<file path="src/rtl/bluejay_cmd_ctrl_pkg.sv">
// bluejay_cmd_ctrl_pkg: opcodes, response bytes, gap timeout and sequencer state encoding
package bluejay_cmd_ctrl_pkg;
  localparam logic [7:0] OP_WRITE = 8'h57;
  localparam logic [7:0] OP_READ = 8'h52;
  localparam logic [7:0] ACK_BYTE = 8'h06;
  localparam logic [7:0] NAK_BYTE = 8'h15;
  localparam logic [7:0] RD_HDR = 8'h72;
  localparam int GAP_CYCLES = 17360;
  typedef enum logic [3:0] {
    IDLE, GET_ADDR, GET_DATA, SPI_ARM, SPI_WAIT,
    TX_HDR, TX_HDR_WAIT, TX_DAT, TX_DAT_WAIT
  } state_t;
  function automatic logic accepting(state_t s);
    return s inside {IDLE, GET_ADDR, GET_DATA};
  endfunction
endpackage

</file>
<file path="src/rtl/bluejay_cmd_ctrl_byte_gap_timer.sv">
// byte_gap_timer: inter-byte gap counter with clear and one-cycle expire pulse
// (only instantiated when BLUEJAY_CMD_GAP_TIMEOUT_EN is defined)
module byte_gap_timer #(
  parameter int CYCLES = 17360
) (
  input  logic clk,
  input  logic rst,
  input  logic run,
  input  logic clr,
  output logic expire
);
  localparam int W = $clog2(CYCLES);
  logic [W-1:0] cnt;
  assign expire = run && !clr && cnt == W'(CYCLES - 1);
  always_ff @(posedge clk or posedge rst)
    if (rst) cnt <= '0;
    else cnt <= (clr || !run || expire) ? '0 : cnt + W'(1);
endmodule

</file>
<file path="src/rtl/bluejay_cmd_ctrl.sv">
// bluejay_cmd_ctrl: UART 3-byte command frames -> one 16-bit SPI transaction -> UART response
// BLUEJAY_CMD_GAP_TIMEOUT_EN defined: partial frames are abandoned with NAK after an inter-byte gap.
module bluejay_cmd_ctrl
  import bluejay_cmd_ctrl_pkg::*;
(
  input  logic       i_clock,
  input  logic       i_reset,
  input  logic       i_rx_dv,
  input  logic [7:0] i_rx_byte,
  output logic       o_tx_dv,
  output logic [7:0] o_tx_byte,
  input  logic       i_tx_active,
  input  logic       i_tx_done,
  output logic       o_spi_start,
  output logic [7:0] o_spi_upper,
  output logic [7:0] o_spi_lower,
  input  logic       i_spi_busy,
  input  logic       i_spi_complete,
  input  logic [7:0] i_spi_rx,
  output logic       o_busy,
  output logic [7:0] o_drop_cnt
);
  state_t state, nxt;
  logic [7:0] op, addr, data, rx_data, hdr;
  logic expire;
`ifdef BLUEJAY_CMD_GAP_TIMEOUT_EN
  byte_gap_timer #(.CYCLES(GAP_CYCLES)) u_gap (
    .clk(i_clock),
    .rst(i_reset),
    .run(state == GET_ADDR || state == GET_DATA),
    .clr(i_rx_dv),
    .expire(expire)
  );
`else
  assign expire = 1'b0;
`endif
  assign o_busy = state != IDLE;
  always_ff @(posedge i_clock or posedge i_reset)
    if (i_reset) state <= IDLE;
    else state <= nxt;
  always_comb begin
    nxt = state;
    case (state)
      IDLE:        if (i_rx_dv) nxt = (i_rx_byte == OP_WRITE || i_rx_byte == OP_READ) ? GET_ADDR : TX_HDR;
      GET_ADDR:    nxt = i_rx_dv ? GET_DATA : expire ? TX_HDR : GET_ADDR;
      GET_DATA:    nxt = i_rx_dv ? SPI_ARM : expire ? TX_HDR : GET_DATA;
      SPI_ARM:     if (!i_spi_busy) nxt = SPI_WAIT;
      SPI_WAIT:    if (i_spi_complete) nxt = TX_HDR;
      TX_HDR:      if (!i_tx_active) nxt = TX_HDR_WAIT;
      TX_HDR_WAIT: if (i_tx_done) nxt = (hdr == RD_HDR) ? TX_DAT : IDLE;
      TX_DAT:      if (!i_tx_active) nxt = TX_DAT_WAIT;
      TX_DAT_WAIT: if (i_tx_done) nxt = IDLE;
      default:     nxt = IDLE;
    endcase
  end
  // hdr defaults to NAK at the opcode and only becomes ACK/'r' after a completed SPI transfer
  always_ff @(posedge i_clock or posedge i_reset)
    if (i_reset) begin
      o_tx_dv <= 1'b0;
      o_tx_byte <= '0;
      o_spi_start <= 1'b0;
      o_spi_upper <= '0;
      o_spi_lower <= '0;
      o_drop_cnt <= '0;
      op <= '0;
      addr <= '0;
      data <= '0;
      rx_data <= '0;
      hdr <= '0;
    end else begin
      o_spi_start <= state == SPI_ARM && !i_spi_busy;
      o_tx_dv <= (state == TX_HDR || state == TX_DAT) && !i_tx_active;
      if (state == IDLE && i_rx_dv) begin
        op <= i_rx_byte;
        hdr <= NAK_BYTE;
      end
      if (state == GET_ADDR && i_rx_dv) addr <= i_rx_byte;
      if (state == GET_DATA && i_rx_dv) data <= i_rx_byte;
      if (state == SPI_ARM && !i_spi_busy) begin
        o_spi_upper <= addr;
        o_spi_lower <= (op == OP_READ) ? 8'h00 : data;
      end
      if (state == SPI_WAIT && i_spi_complete) begin
        rx_data <= i_spi_rx;
        hdr <= (op == OP_READ) ? RD_HDR : ACK_BYTE;
      end
      if (state == TX_HDR && !i_tx_active) o_tx_byte <= hdr;
      if (state == TX_DAT && !i_tx_active) o_tx_byte <= rx_data;
      if (!accepting(state) && i_rx_dv && o_drop_cnt != 8'hFF) o_drop_cnt <= o_drop_cnt + 8'd1;
    end
endmodule

</file>
<file path="config.mk">
export PLATFORM = ihp-sg13g2
export DESIGN_NAME = bluejay_cmd_ctrl
export DESIGN_NICKNAME = d
export VERILOG_FILES = /design/src/rtl/bluejay_cmd_ctrl_pkg.sv /design/src/rtl/bluejay_cmd_ctrl_byte_gap_timer.sv /design/src/rtl/bluejay_cmd_ctrl.sv
export SDC_FILE = /design/constraint.sdc
export NUM_CORES = 1
export LEC_CHECK = 0
export BUFFER_PORTS_ARGS = -buffer_cell sg13g2_buf_2
export CAP_MARGIN = 20
export CORE_MARGIN = 25
export CORE_UTILIZATION = 60
export CTS_BUF_LIST = sg13g2_buf_4 sg13g2_buf_8 sg13g2_buf_16
export DETAILED_ROUTE_END_ITERATION = 10
export PLACE_DENSITY = 0.88
export SLEW_MARGIN = 10
export SYNTH_ARGS = -nofsm -noshare
export SYNTH_HDL_FRONTEND = slang
export SYNTH_SLANG_ARGS = --single-unit
</file>
<file path="constraint.sdc">
create_clock -name i_clock -period 3.1 [get_ports i_clock]
set_clock_uncertainty 0.15 [all_clocks]
set_input_delay 0.465 -clock i_clock [delete_from_list [all_inputs] [get_ports i_clock]]
set_output_delay 0.465 -clock i_clock [all_outputs]
set_load 0.02 [all_outputs]
</file>
==> results.sh, run 1 <==
export IMPL_start_util=0.618
export IMPL_report_power_total_uw=4080
export IMPL_power_per_cell_area_nw_per_um2=560
export IMPL_fp_dieW_um=151
export IMPL_finish_utilization=0.739
export IMPL_grt_setup_unrepaired="false"
export IMPL_post_route_worst_setup_slack_ns=1.22
export IMPL_cap_viol_max_count=0
export IMPL_post_cts_hold_buffer_count=0
export IMPL_route_detailed_vias_per_inst=6.45
export IMPL_first_iteration_detailed_routing_drc_count=110
export IMPL_critPathCaptureType="output port"
export IMPL_path_class="flip-flop to output port"
export IMPL_gp_routability_congestion=0.496
export IMPL_synth_sequential_area_ratio=0.603
export IMPL_largest_area_contributor_in_the_netlist="dfrbpq_1"
export IMPL_critPathRequiredTime_ns=2.48
export IMPL_power_ir_vdd_worst_uv=7840
export IMPL_outcome="complete, but fails checks"
export IMPL_die_height_um=151
export IMPL_r2r_cells=6
export IMPL_timing_hold_worst_class="primary input to flip-flop"
export IMPL_numCtsBuffers=17
export IMPL_postCtsResizedCells=0
export IMPL_drv_slew=0
export IMPL_ant_nets=0
export IMPL_io_pins=58
export IMPL_layout_area_seq_um2=3670
export IMPL_filler_cell_count=375
export IMPL_path_cells="buf_1 > nor4_2 > inv_1 > buf_2"
export IMPL_synth_top_cell_area_share=0.603
export IMPL_final_setup_tns_ns=0
export IMPL_synth_comb_area_leader="simple AND/OR/NAND/NOR gates"
export IMPL_numPortBuffers=57
export IMPL_post_synth_num_cell_types=38
export IMPL_hold_violations=0
export IMPL_post_synth_xor_area_fraction=0.0143
export IMPL_routedWlPerCell_um=29.8
export IMPL_clockRootBuffer="buf_4"
export IMPL_avgSynthCellArea_um2=21.8
export IMPL_grt_use_total=0.0697
export IMPL_coreArea_um2=9860
export IMPL_fanout_violations=1
export IMPL_cts_clk_slew_worst_paths_ns=0.03
export IMPL_crit_path_top_delay_cell="nor4_2"
export IMPL_grt_antenna_before_repair=0
export IMPL_crit_path_max_fanout=7
export IMPL_fin_crit_ns=1.88
export IMPL_first_global_vias=2417
export IMPL_worstPathArrival_ns=1.27
export IMPL_cts_tree="built"
export IMPL_fmax_ghz=0.531
export IMPL_areaGrowthSynthToFinish_pct=19.5
export IMPL_gate_count_after_technology_mapping=280
export IMPL_worst_r2r_setup_slack_ns=1.50
export IMPL_slew_headroom=0.870
export IMPL_place_inst=348
export IMPL_placementRows=26
export IMPL_detailroute_via_count=2385
export IMPL_finalSetupViolCount=0
export IMPL_setup_slack_at_placement_ns=1.48
export IMPL_path_delay_family="buffers and inverters"
export IMPL_clk_latency_ns=0.45
export IMPL_design_die_area_um2=22700
export IMPL_mappedNetlistNets=303
export IMPL_area_used_by_multi_input_combinational_logic_um2=2010
export IMPL_synth_simple_area_share=0.123
export IMPL_regToRegEndpoint="o_spi_upper[5]$_DFFE_PP0P_"
export IMPL_post_route_cells_drive_above_1_share=0.235
export IMPL_holdPathEnd="rx_data[2]$_DFFE_PP0P_"
export IMPL_global_route_overflow_total=0
export IMPL_clock_tree_buffer_depth=2
export IMPL_timing_hold_worst_start="i_spi_rx[2]"
export IMPL_timing_worst_slew_pin_value_ns=0.327
export IMPL_top_cells_by_area_synth="dfrbpq_1 60%, mux2_1 11%, a21oi_1 2.7%"
export IMPL_postSynthRegisterBits=75
export IMPL_synth_mux_area_frac=0.117
export IMPL_worst_path_buf_inv=3
export IMPL_grt_pass1_wl_mm=17.0
export IMPL_final_cell_count_no_fill=370
export IMPL_tritoncts_num_sinks=75
export IMPL_hpwl_after_dpl_mm=7.94
export IMPL_drtPass1Iterations=4
export IMPL_ys_warn_count=1
export IMPL_violations="fanout limit"
export IMPL_nNetsFinal=390
export IMPL_grt_max_degree=17
export IMPL_r2r_start="state[0]$_DFFE_PP0P_"
export IMPL_postRouteWirelength_mm=11.0
export IMPL_antenna_cells_inserted=0
export IMPL_start_kind="flip-flop"
export IMPL_clock_tree_htree_level_count=4
export IMPL_synth_compound_area_frac=0.0753
export IMPL_post_route_period_util=0.608
export IMPL_slowest_delay_ns=0.26
export IMPL_synthesis_area_um2=6090
export IMPL_post_cts_repair_setup_buffers=0
export IMPL_cellLeakagePower_uw=0.227
export IMPL_route_detailed_drc=0
export IMPL_ys_dominant_reg_cell="dfrbpq_1"
export IMPL_hold_path_cell_count=2
export IMPL_tapcell_inserted=0
stage by stage:
step	hold WS [ns]	cell area, um2
floorplan	0.113	6090
global placement	0.125	6520
detailed placement	0.129	6520
CTS	0.0398	7280
global route	0.0169	7280
finish	0.0483	7280
Yosys cell counts (2+ instances only):
cell and instances:
dfrbpq_1 75, mux2_1 37, inv_1 23, a21oi_1 18, nor2_1 12, nand2_1 11
o21ai_1 10, a22oi_1 9, nand3_1 9, and2_1 8, nand4_1 6, a21o_1 5
buf_8 5, nand2b_1 5, xnor2_1 5, nor2b_1 4, nor4_1 4, and3_1 3
buf_1 3, nor2b_2 3, or2_1 3, a21oi_2 2, buf_16 2, buf_4 2
mux2_2 2, nand3b_1 2
metal layers:
metal / track usage / wire (um) / part of all wire / up-vias
Metal5: 0 / 3 / 0.00027 / -
Metal4: 0.000413 / 467 / 0.042 / 2
Metal3: 0.0986 / 4290 / 0.39 / 83
Metal2: 0.191 / 6250 / 0.57 / 1093
Metal1: - / - / - / 1207
cell type report:
cell class,instances,share of cell area
clock buffers,17,0.102
clock inverters,5,0.00374
inverters,24,0.0197
multi-input cells,168,0.276
flip-flops and latches,75,0.504
repair buffers,81,0.0949
how the worst max path moves through the flow:
stage / start / to / slack (ns) / cells after the start
finish: state[3]$_DFFE_PP0P_ / o_busy / 1.22 / 4
global route: state[3]$_DFFE_PP0P_ / o_busy / 1.11 / 4
CTS: state[3]$_DFFE_PP0P_ / o_busy / 1.21 / 4
detailed placement: i_reset / o_drop_cnt[5]$_DFFE_PP0P_ / 1.48 / 5
global placement: i_reset / o_spi_upper[6]$_DFFE_PP0P_ / 1.52 / 5
floorplan: i_reset / addr[0]$_DFFE_PP0P_ / 0.97 / 1
state kept, by name, summed over array words and instances (netlist names):
signal and count:
rx_data 8, data 8, addr 8, o_tx_dv 1, state 4, o_spi_upper 8
o_spi_lower 8, op 8, o_drop_cnt 8, o_tx_byte 8, o_spi_start 1, hdr 5
placed cells by master (no fill, tap or decap), drive strengths merged:
cell type	instances
nand2b	6
a22oi	9
dfrbpq	75
o21ai	10
nand4	6
nor4	5
a221oi	1
a21oi	20
nor2	13
buf	98
mux2	39
nor2b	7
nor3	2
or2	3
xor2	1
nand2	12
xnor2	5
and2	8
inv	29
and3	3
or3	1
nand3	9
nand3b	2
a21o	5
and4	1
worst register-to-register path: cells and delay by family (launching register included):
family	cells	stage delay [ns]
muxes	1	0.21
and+or+nand+nor	2	0.43
buffers and inverters	3	0.44
DFF	1	0.25
cells by family after synthesis:
group	count (synthesis)
compound gates	45
xor+xnor	6
flops	75
simple gates	78
mux	39
buf+inv	37
where the power goes:
| group | switching (uW) | total, uW | internal [uW] |
|---|---|---|---|
| registers | 180 | 2090 | 1910 |
| logic | 460 | 887 | 427 |
| clock network | 312 | 1100 | 792 |
Note: power is estimated with default switching activity, not from simulation.
==> run 2, diff against run 1 <==
--- a/config.mk
+++ b/config.mk
@@ -8,10 +8,10 @@
 export BUFFER_PORTS_ARGS = -buffer_cell sg13g2_buf_2
 export CAP_MARGIN = 20
 export CORE_MARGIN = 25
-export CORE_UTILIZATION = 60
+export CORE_UTILIZATION = 50
 export CTS_BUF_LIST = sg13g2_buf_4 sg13g2_buf_8 sg13g2_buf_16
 export DETAILED_ROUTE_END_ITERATION = 10
-export PLACE_DENSITY = 0.88
+export PLACE_DENSITY = 0.78
 export SLEW_MARGIN = 10
 export SYNTH_ARGS = -nofsm -noshare
 export SYNTH_HDL_FRONTEND = slang
==> constraint.sdc (replaced) <==
create_clock -name i_clock -period 1.6 [get_ports i_clock]
set_clock_uncertainty 0.15 [all_clocks]
set_input_delay 0.24 -clock i_clock [delete_from_list [all_inputs] [get_ports i_clock]]
set_output_delay 0.24 -clock i_clock [all_outputs]
set_load 0.02 [all_outputs]
==> results.sh, run 2 (same netlist as run 1, synthesis figures left out) <==
export IMPL_setup_slack_at_placement_ns=0.236
export IMPL_hpwl_after_dpl_mm=7.97
export IMPL_cellLeakagePower_uw=0.314
export IMPL_clockPowerShare=0.270
export IMPL_clock_tree_buffer_depth=2
export IMPL_areaGrowthSynthToFinish_pct=26.3
export IMPL_post_route_worst_setup_slack_ns=0.0995
export IMPL_route_detailed_vias_per_inst=5.92
export IMPL_first_global_vias=2512
export IMPL_timing_hold_worst_start="i_spi_busy"
export IMPL_critPathCaptureType="output port"
export IMPL_routedWlPerCell_um=26.7
export IMPL_layout_common_cells="74 x dfrbpq_1, 60 x buf_2, 37 x mux2_1"
export IMPL_place_inst=352
export IMPL_crit_path_max_fanout=8
export IMPL_critPathRequiredTime_ns=1.21
export IMPL_seqPwrFrac=0.511
export IMPL_timing_hold_worst_class="primary input to flip-flop"
export IMPL_hold_violations=0
export IMPL_timing_worst_slew_pin_value_ns=0.324
export IMPL_power_ir_vdd_worst_uv=8970
export IMPL_violations="fanout limit"
export IMPL_final_setup_tns_ns=0
export IMPL_numPortBuffers=57
export IMPL_die_height_um=160
export IMPL_first_iteration_detailed_routing_drc_count=122
export IMPL_grt_max_degree=17
export IMPL_r2r_start="state[1]$_DFFE_PP0P_"
export IMPL_r2r_cells=5
export IMPL_hold_path_cell_count=5
export IMPL_start_util=0.524
export IMPL_io_pins=58
export IMPL_path_class="flip-flop to output port"
export IMPL_clockRootBuffer="buf_4"
export IMPL_nNetsFinal=417
export IMPL_cap_viol_max_count=0
export IMPL_coreArea_um2=11600
export IMPL_cellInternalPower_uw=6100
export IMPL_finish_utilization=0.662
export IMPL_postRouteWirelength_mm=10.6
export IMPL_holdPathEnd="o_spi_upper[6]$_DFFE_PP0P_"
export IMPL_most_frequent_standard_cell_in_the_layout_excluding_fill_and_tap_cells="dfrbpq_1"
export IMPL_start_kind="flip-flop"
export IMPL_total_switching_power_uw=1800
export IMPL_fin_crit_ns=1.50
export IMPL_design_die_area_um2=25700
export IMPL_finalSetupViolCount=0
export IMPL_placementRows=28
export IMPL_outcome="complete, but fails checks"
export IMPL_tritoncts_num_sinks=75
export IMPL_global_route_overflow_total=0
export IMPL_drtPass1Iterations=4
export IMPL_power_share_combinational=0.219
export IMPL_fp_dieW_um=160
export IMPL_cell_area_after_placement_um2=6560
export IMPL_detailroute_via_count=2349
export IMPL_slew_headroom=0.871
export IMPL_cts_clk_slew_worst_paths_ns=0.03
export IMPL_fanout_violations=1
export IMPL_worstPathArrival_ns=1.11
export IMPL_postLayoutCellArea_um2=7700
export IMPL_grt_use_total=0.0582
export IMPL_route_detailed_drc=0
export IMPL_numCtsBuffers=17
export IMPL_post_route_period_util=0.938
export IMPL_cts_tree="built"
export IMPL_fmax_ghz=0.666
export IMPL_filler_cell_count=519
export IMPL_regToRegEndpoint="state[3]$_DFFE_PP0P_"
export IMPL_power_per_cell_area_nw_per_um2=1030
export IMPL_grt_setup_unrepaired="false"
export IMPL_gp_routability_congestion=0.508
export IMPL_grt_pass1_wl_mm=16.9
export IMPL_tapcell_inserted=0
export IMPL_sw_frac_of_total=0.227
export IMPL_final_cell_count_no_fill=397
export IMPL_ant_nets=0
export IMPL_grt_antenna_before_repair=0
export IMPL_drv_slew=0
export IMPL_worst_r2r_setup_slack_ns=0.14
export IMPL_clock_tree_htree_level_count=4
export IMPL_post_route_cells_drive_above_1_share=0.234
export IMPL_antenna_cells_inserted=0
export IMPL_clk_latency_ns=0.45
-- run 2: metal layers --
metal	global-route usage	vias to the layer above	wire, um
Metal1	-	1257	-
Metal2	0.155	1068	6060
Metal3	0.0855	24	4410
Metal4	0	0	122
Metal5	0	-	0
-- run 2: worst max path at each step --
stage	from	to	slack [ns]	cells after the start
2_1_floorplan	i_reset	addr[0]$_DFFE_PP0P_	0.35	1
3_3_place_gp	state[1]$_DFFE_PP0P_	o_spi_upper[4]$_DFFE_PP0P_	0.28	5
3_5_place_dp	state[1]$_DFFE_PP0P_	o_spi_upper[0]$_DFFE_PP0P_	0.24	5
4_1_cts	state[0]$_DFFE_PP0P_	o_busy	0.03	4
5_1_grt	state[1]$_DFFE_PP0P_	state[3]$_DFFE_PP0P_	0.02	5
6_report	state[0]$_DFFE_PP0P_	o_busy	0.1	4
-- run 2: cell type report --
| type | instances | area (um2) | area share |
|---|---|---|---|
| Sequential cell | 75 | 3680 | 0.478 |
| Multi-Input combinational cell | 168 | 2010 | 0.261 |
| Timing Repair Buffer | 108 | 1100 | 0.143 |
| Clock buffer | 17 | 740 | 0.0962 |
| Inverter | 24 | 145 | 0.0189 |
| Clock inverter | 5 | 27.2 | 0.00354 |
-- run 2: worst max-delay path, cell delays in order, from the launching register on --
cell      delay, ns
dfrbpq_2       0.22
buf_2          0.13
nor4_2         0.15
inv_1          0.06
buf_2          0.11
-- run 2: power by group through the flow --
stage	sequential (uW)	clock (uW)	combinational, uW
final	4040	2130	1730
after CTS	4040	2160	1750
after floorplan	4160	0	1130
after global placement	4030	0	1660
after global routing	4120	2240	1910
after detailed placement	4060	0	1690
-- run 2: timing repair --
item,CTS,global route
endpoints found under the hold margin,44,0
cloned,0,0
resized for setup,0,2
endpoints found under the setup margin,1,1
hold buffers,22,0
pin swaps,1,0
setup buffers,1,0
-- run 2: through the flow --
step                power (uW)  hold slack (ns)
floorplan                 5290            0.113
global placement          5690            0.123
detailed placement        5760            0.133
CTS                       7960           0.0351
global route              8260           0.0403
finish                    7890           0.0411
==> run 3, diff against run 2 <==
--- a/config.mk
+++ b/config.mk
@@ -5,13 +5,14 @@
 export SDC_FILE = /design/constraint.sdc
 export NUM_CORES = 1
 export LEC_CHECK = 0
+export ABC_AREA = 1
 export BUFFER_PORTS_ARGS = -buffer_cell sg13g2_buf_2
 export CAP_MARGIN = 20
 export CORE_MARGIN = 25
 export CORE_UTILIZATION = 50
 export CTS_BUF_LIST = sg13g2_buf_4 sg13g2_buf_8 sg13g2_buf_16
 export DETAILED_ROUTE_END_ITERATION = 10
-export PLACE_DENSITY = 0.78
+export PLACE_DENSITY = 0.75
 export SLEW_MARGIN = 10
 export SYNTH_ARGS = -nofsm -noshare
 export SYNTH_HDL_FRONTEND = slang
==> results.sh, run 3 <==
export IMPL_grt_pass1_wl_mm=18.1
export IMPL_ys_dominant_reg_cell="dfrbpq_1"
export IMPL_cts_clk_slew_worst_paths_ns=0.04
export IMPL_route_detailed_vias_per_inst=5.70
export IMPL_postRouteWirelength_mm=11.4
export IMPL_first_global_vias=2747
export IMPL_areaGrowthSynthToFinish_pct=28.1
export IMPL_start_util=0.526
export IMPL_fin_hold_ws_ns=0.0611
export IMPL_tapcell_inserted=0
export IMPL_most_frequent_standard_cell_in_the_layout_excluding_fill_and_tap_cells="dfrbpq_1"
export IMPL_cap_viol_max_count=0
export IMPL_outcome="complete, but fails checks"
export IMPL_antenna_cells_inserted=0
export IMPL_synthesis_area_um2=6120
export IMPL_gate_count_after_technology_mapping=341
export IMPL_clock_tree_htree_level_count=4
export IMPL_io_pins=58
export IMPL_fanout_violations=1
export IMPL_crit_path_top_delay_cell="dlygate4sd3_1"
export IMPL_synth_top_cell_area_share=0.601
export IMPL_slew_headroom=0.864
export IMPL_gp_routability_congestion=0.531
export IMPL_top_cells_by_area_synth="dfrbpq_1 60%, nand2_1 6.9%, mux2_1 5.3%"
export IMPL_cts_tree="built"
export IMPL_grt_use_total=0.0629
export IMPL_coreArea_um2=11600
export IMPL_clock_tree_buffer_depth=2
export IMPL_post_route_period_util=0.991
export IMPL_largest_area_contributor_in_the_netlist="dfrbpq_1"
export IMPL_synth_cells_most_frequent="75 x dfrbpq_1, 58 x nand2_1, 44 x inv_1"
export IMPL_mappedNetlistNets=364
export IMPL_report_power_total_uw=7780
export IMPL_timing_hold_worst_class="primary input to flip-flop"
export IMPL_grt_antenna_before_repair=0
export IMPL_ant_nets=0
export IMPL_regToRegEndpoint="rx_data[5]$_DFFE_PP0P_"
export IMPL_drtPass1Iterations=4
export IMPL_clockRootBuffer="buf_4"
export IMPL_detailroute_via_count=2656
export IMPL_post_route_cells_drive_above_1_share=0.202
export IMPL_critPathCaptureType="flip-flop"
export IMPL_first_iteration_detailed_routing_drc_count=167
export IMPL_fin_crit_ns=1.59
export IMPL_crit_path_max_fanout=7
export IMPL_post_synth_xor_area_fraction=0.00712
export IMPL_synth_simple_area_share=0.180
export IMPL_area_used_by_multi_input_combinational_logic_um2=2010
export IMPL_synth_mux_area_frac=0.0534
export IMPL_fmax_ghz=0.631
export IMPL_post_synth_num_cell_types=27
export IMPL_hold_path_cell_count=6
export IMPL_worst_r2r_setup_slack_ns=0.01
export IMPL_path_class="flip-flop to flip-flop"
export IMPL_cellLeakagePower_uw=0.298
export IMPL_path_delay_family="buffers and inverters"
export IMPL_placementRows=28
export IMPL_hpwl_after_dpl_mm=8.38
export IMPL_drv_slew=0
export IMPL_layout_area_seq_um2=3670
export IMPL_avgSynthCellArea_um2=17.9
export IMPL_synth_comb_area_leader="simple AND/OR/NAND/NOR gates"
export IMPL_cell_area_after_placement_um2=6660
export IMPL_nNetsFinal=486
export IMPL_worstPathArrival_ns=1.79
export IMPL_grt_max_degree=17
export IMPL_hold_violations=0
export IMPL_critPathRequiredTime_ns=1.80
export IMPL_final_setup_tns_ns=0
export IMPL_slowest_delay_ns=0.38
export IMPL_worst_path_buf_inv=2
export IMPL_synth_sequential_area_ratio=0.601
export IMPL_postLayoutCellArea_um2=7840
export IMPL_clk_latency_ns=0.47
export IMPL_layout_common_cells="75 x dfrbpq_1, 60 x buf_2, 57 x nand2_1"
export IMPL_yosys_cell_count_top_type="dfrbpq_1"
export IMPL_finalSetupViolCount=0
export IMPL_timing_worst_slew_pin_value_ns=0.340
export IMPL_r2r_cells=6
export IMPL_start_kind="flip-flop"
export IMPL_global_route_overflow_total=0
export IMPL_grt_setup_unrepaired="true"
export IMPL_route_detailed_drc=0
export IMPL_violations="fanout limit"
export IMPL_r2r_start="state[0]$_DFFE_PP0P_"
export IMPL_ys_warn_count=1
export IMPL_numCtsBuffers=17
export IMPL_numPortBuffers=57
export IMPL_die_height_um=161
export IMPL_tritoncts_num_sinks=75
export IMPL_power_per_cell_area_nw_per_um2=993
export IMPL_routedWlPerCell_um=24.5
export IMPL_synth_compound_area_frac=0.0869
export IMPL_filler_cell_count=545
export IMPL_path_cells="nor2_2 > buf_1 > nand2_2 > nor3_2 > mux2_1 > dlygate4sd3_1"
export IMPL_power_ir_vdd_worst_uv=16000
export IMPL_postSynthRegisterBits=75
export IMPL_timing_hold_worst_start="i_spi_complete"
export IMPL_holdPathEnd="rx_data[3]$_DFFE_PP0P_"
export IMPL_fp_dieW_um=161
export IMPL_design_die_area_um2=25800
## run 3: per-layer routing
metal   global-route usage  up-vias  routed length [um]
Metal2               0.164     1198                6380
Metal5                   0        -                   0
Metal3              0.0937       42                4730
Metal1                   -     1416                   -
Metal4             0.00226        0                 320
## run 3: timing repair
| action | 4_1_cts | 5_1_grt |
|---|---|---|
| hold endpoints to repair | 48 | 0 |
| hold buffers | 23 | 0 |
| endpoints found under the setup margin | 0 | 1 |
| setup buffers | 0 | 4 |
| resized for setup | 0 | 1 |
## run 3: worst max-delay path by stage
| stage | slack [ns] | cells after the start | to | start |
|---|---|---|---|---|
| 2_1_floorplan | 0.35 | 1 | addr[0]$_DFFE_PP0P_ | i_reset |
| 3_3_place_gp | 0.26 | 6 | addr[1]$_DFFE_PP0P_ | state[0]$_DFFE_PP0P_ |
| 3_5_place_dp | 0.23 | 6 | addr[0]$_DFFE_PP0P_ | state[0]$_DFFE_PP0P_ |
| 4_1_cts | 0.09 | 3 | o_busy | state[0]$_DFFE_PP0P_ |
| 5_1_grt | -0.05 | 6 | rx_data[6]$_DFFE_PP0P_ | state[0]$_DFFE_PP0P_ |
| 6_report | 0.01 | 6 | rx_data[5]$_DFFE_PP0P_ | state[0]$_DFFE_PP0P_ |
## run 3: layout make-up
class | instances | area share
Clock buffer | 17 | 0.0945
Clock inverter | 5 | 0.00347
Inverter | 45 | 0.0317
Sequential cell | 75 | 0.469
Timing Repair Buffer | 113 | 0.145
Multi-Input combinational cell | 211 | 0.256
## run 3: cell families after synthesis
group | Yosys count
AO/OA/AOI/OAI | 57
XOR/XNOR | 3
buffers and inverters | 55
flip-flops | 75
multiplexers | 18
AND/OR/NAND/NOR | 133
## run 3: power by group
part	total, uW	switching [uW]	internal [uW]
combinational	1710	949	761
clock	2160	617	1540
sequential	3910	291	3620
## run 3: worst min-delay path: stages
cell	delay [ns]
buf_2	0.06
inv_1	0.06
nor3_2	0.08
buf_1	0.12
nand2_1	0.05
o21ai_1	0.04
## run 3: per-stage QoR
stage,setup WS [ns],std cells,util
finish,0.0146,466,0.674
global route,-0.0483,466,0.674
floorplan,0.350,341,-
global placement,0.262,417,0.573
CTS,0.0869,462,0.671
detailed placement,0.231,417,0.573
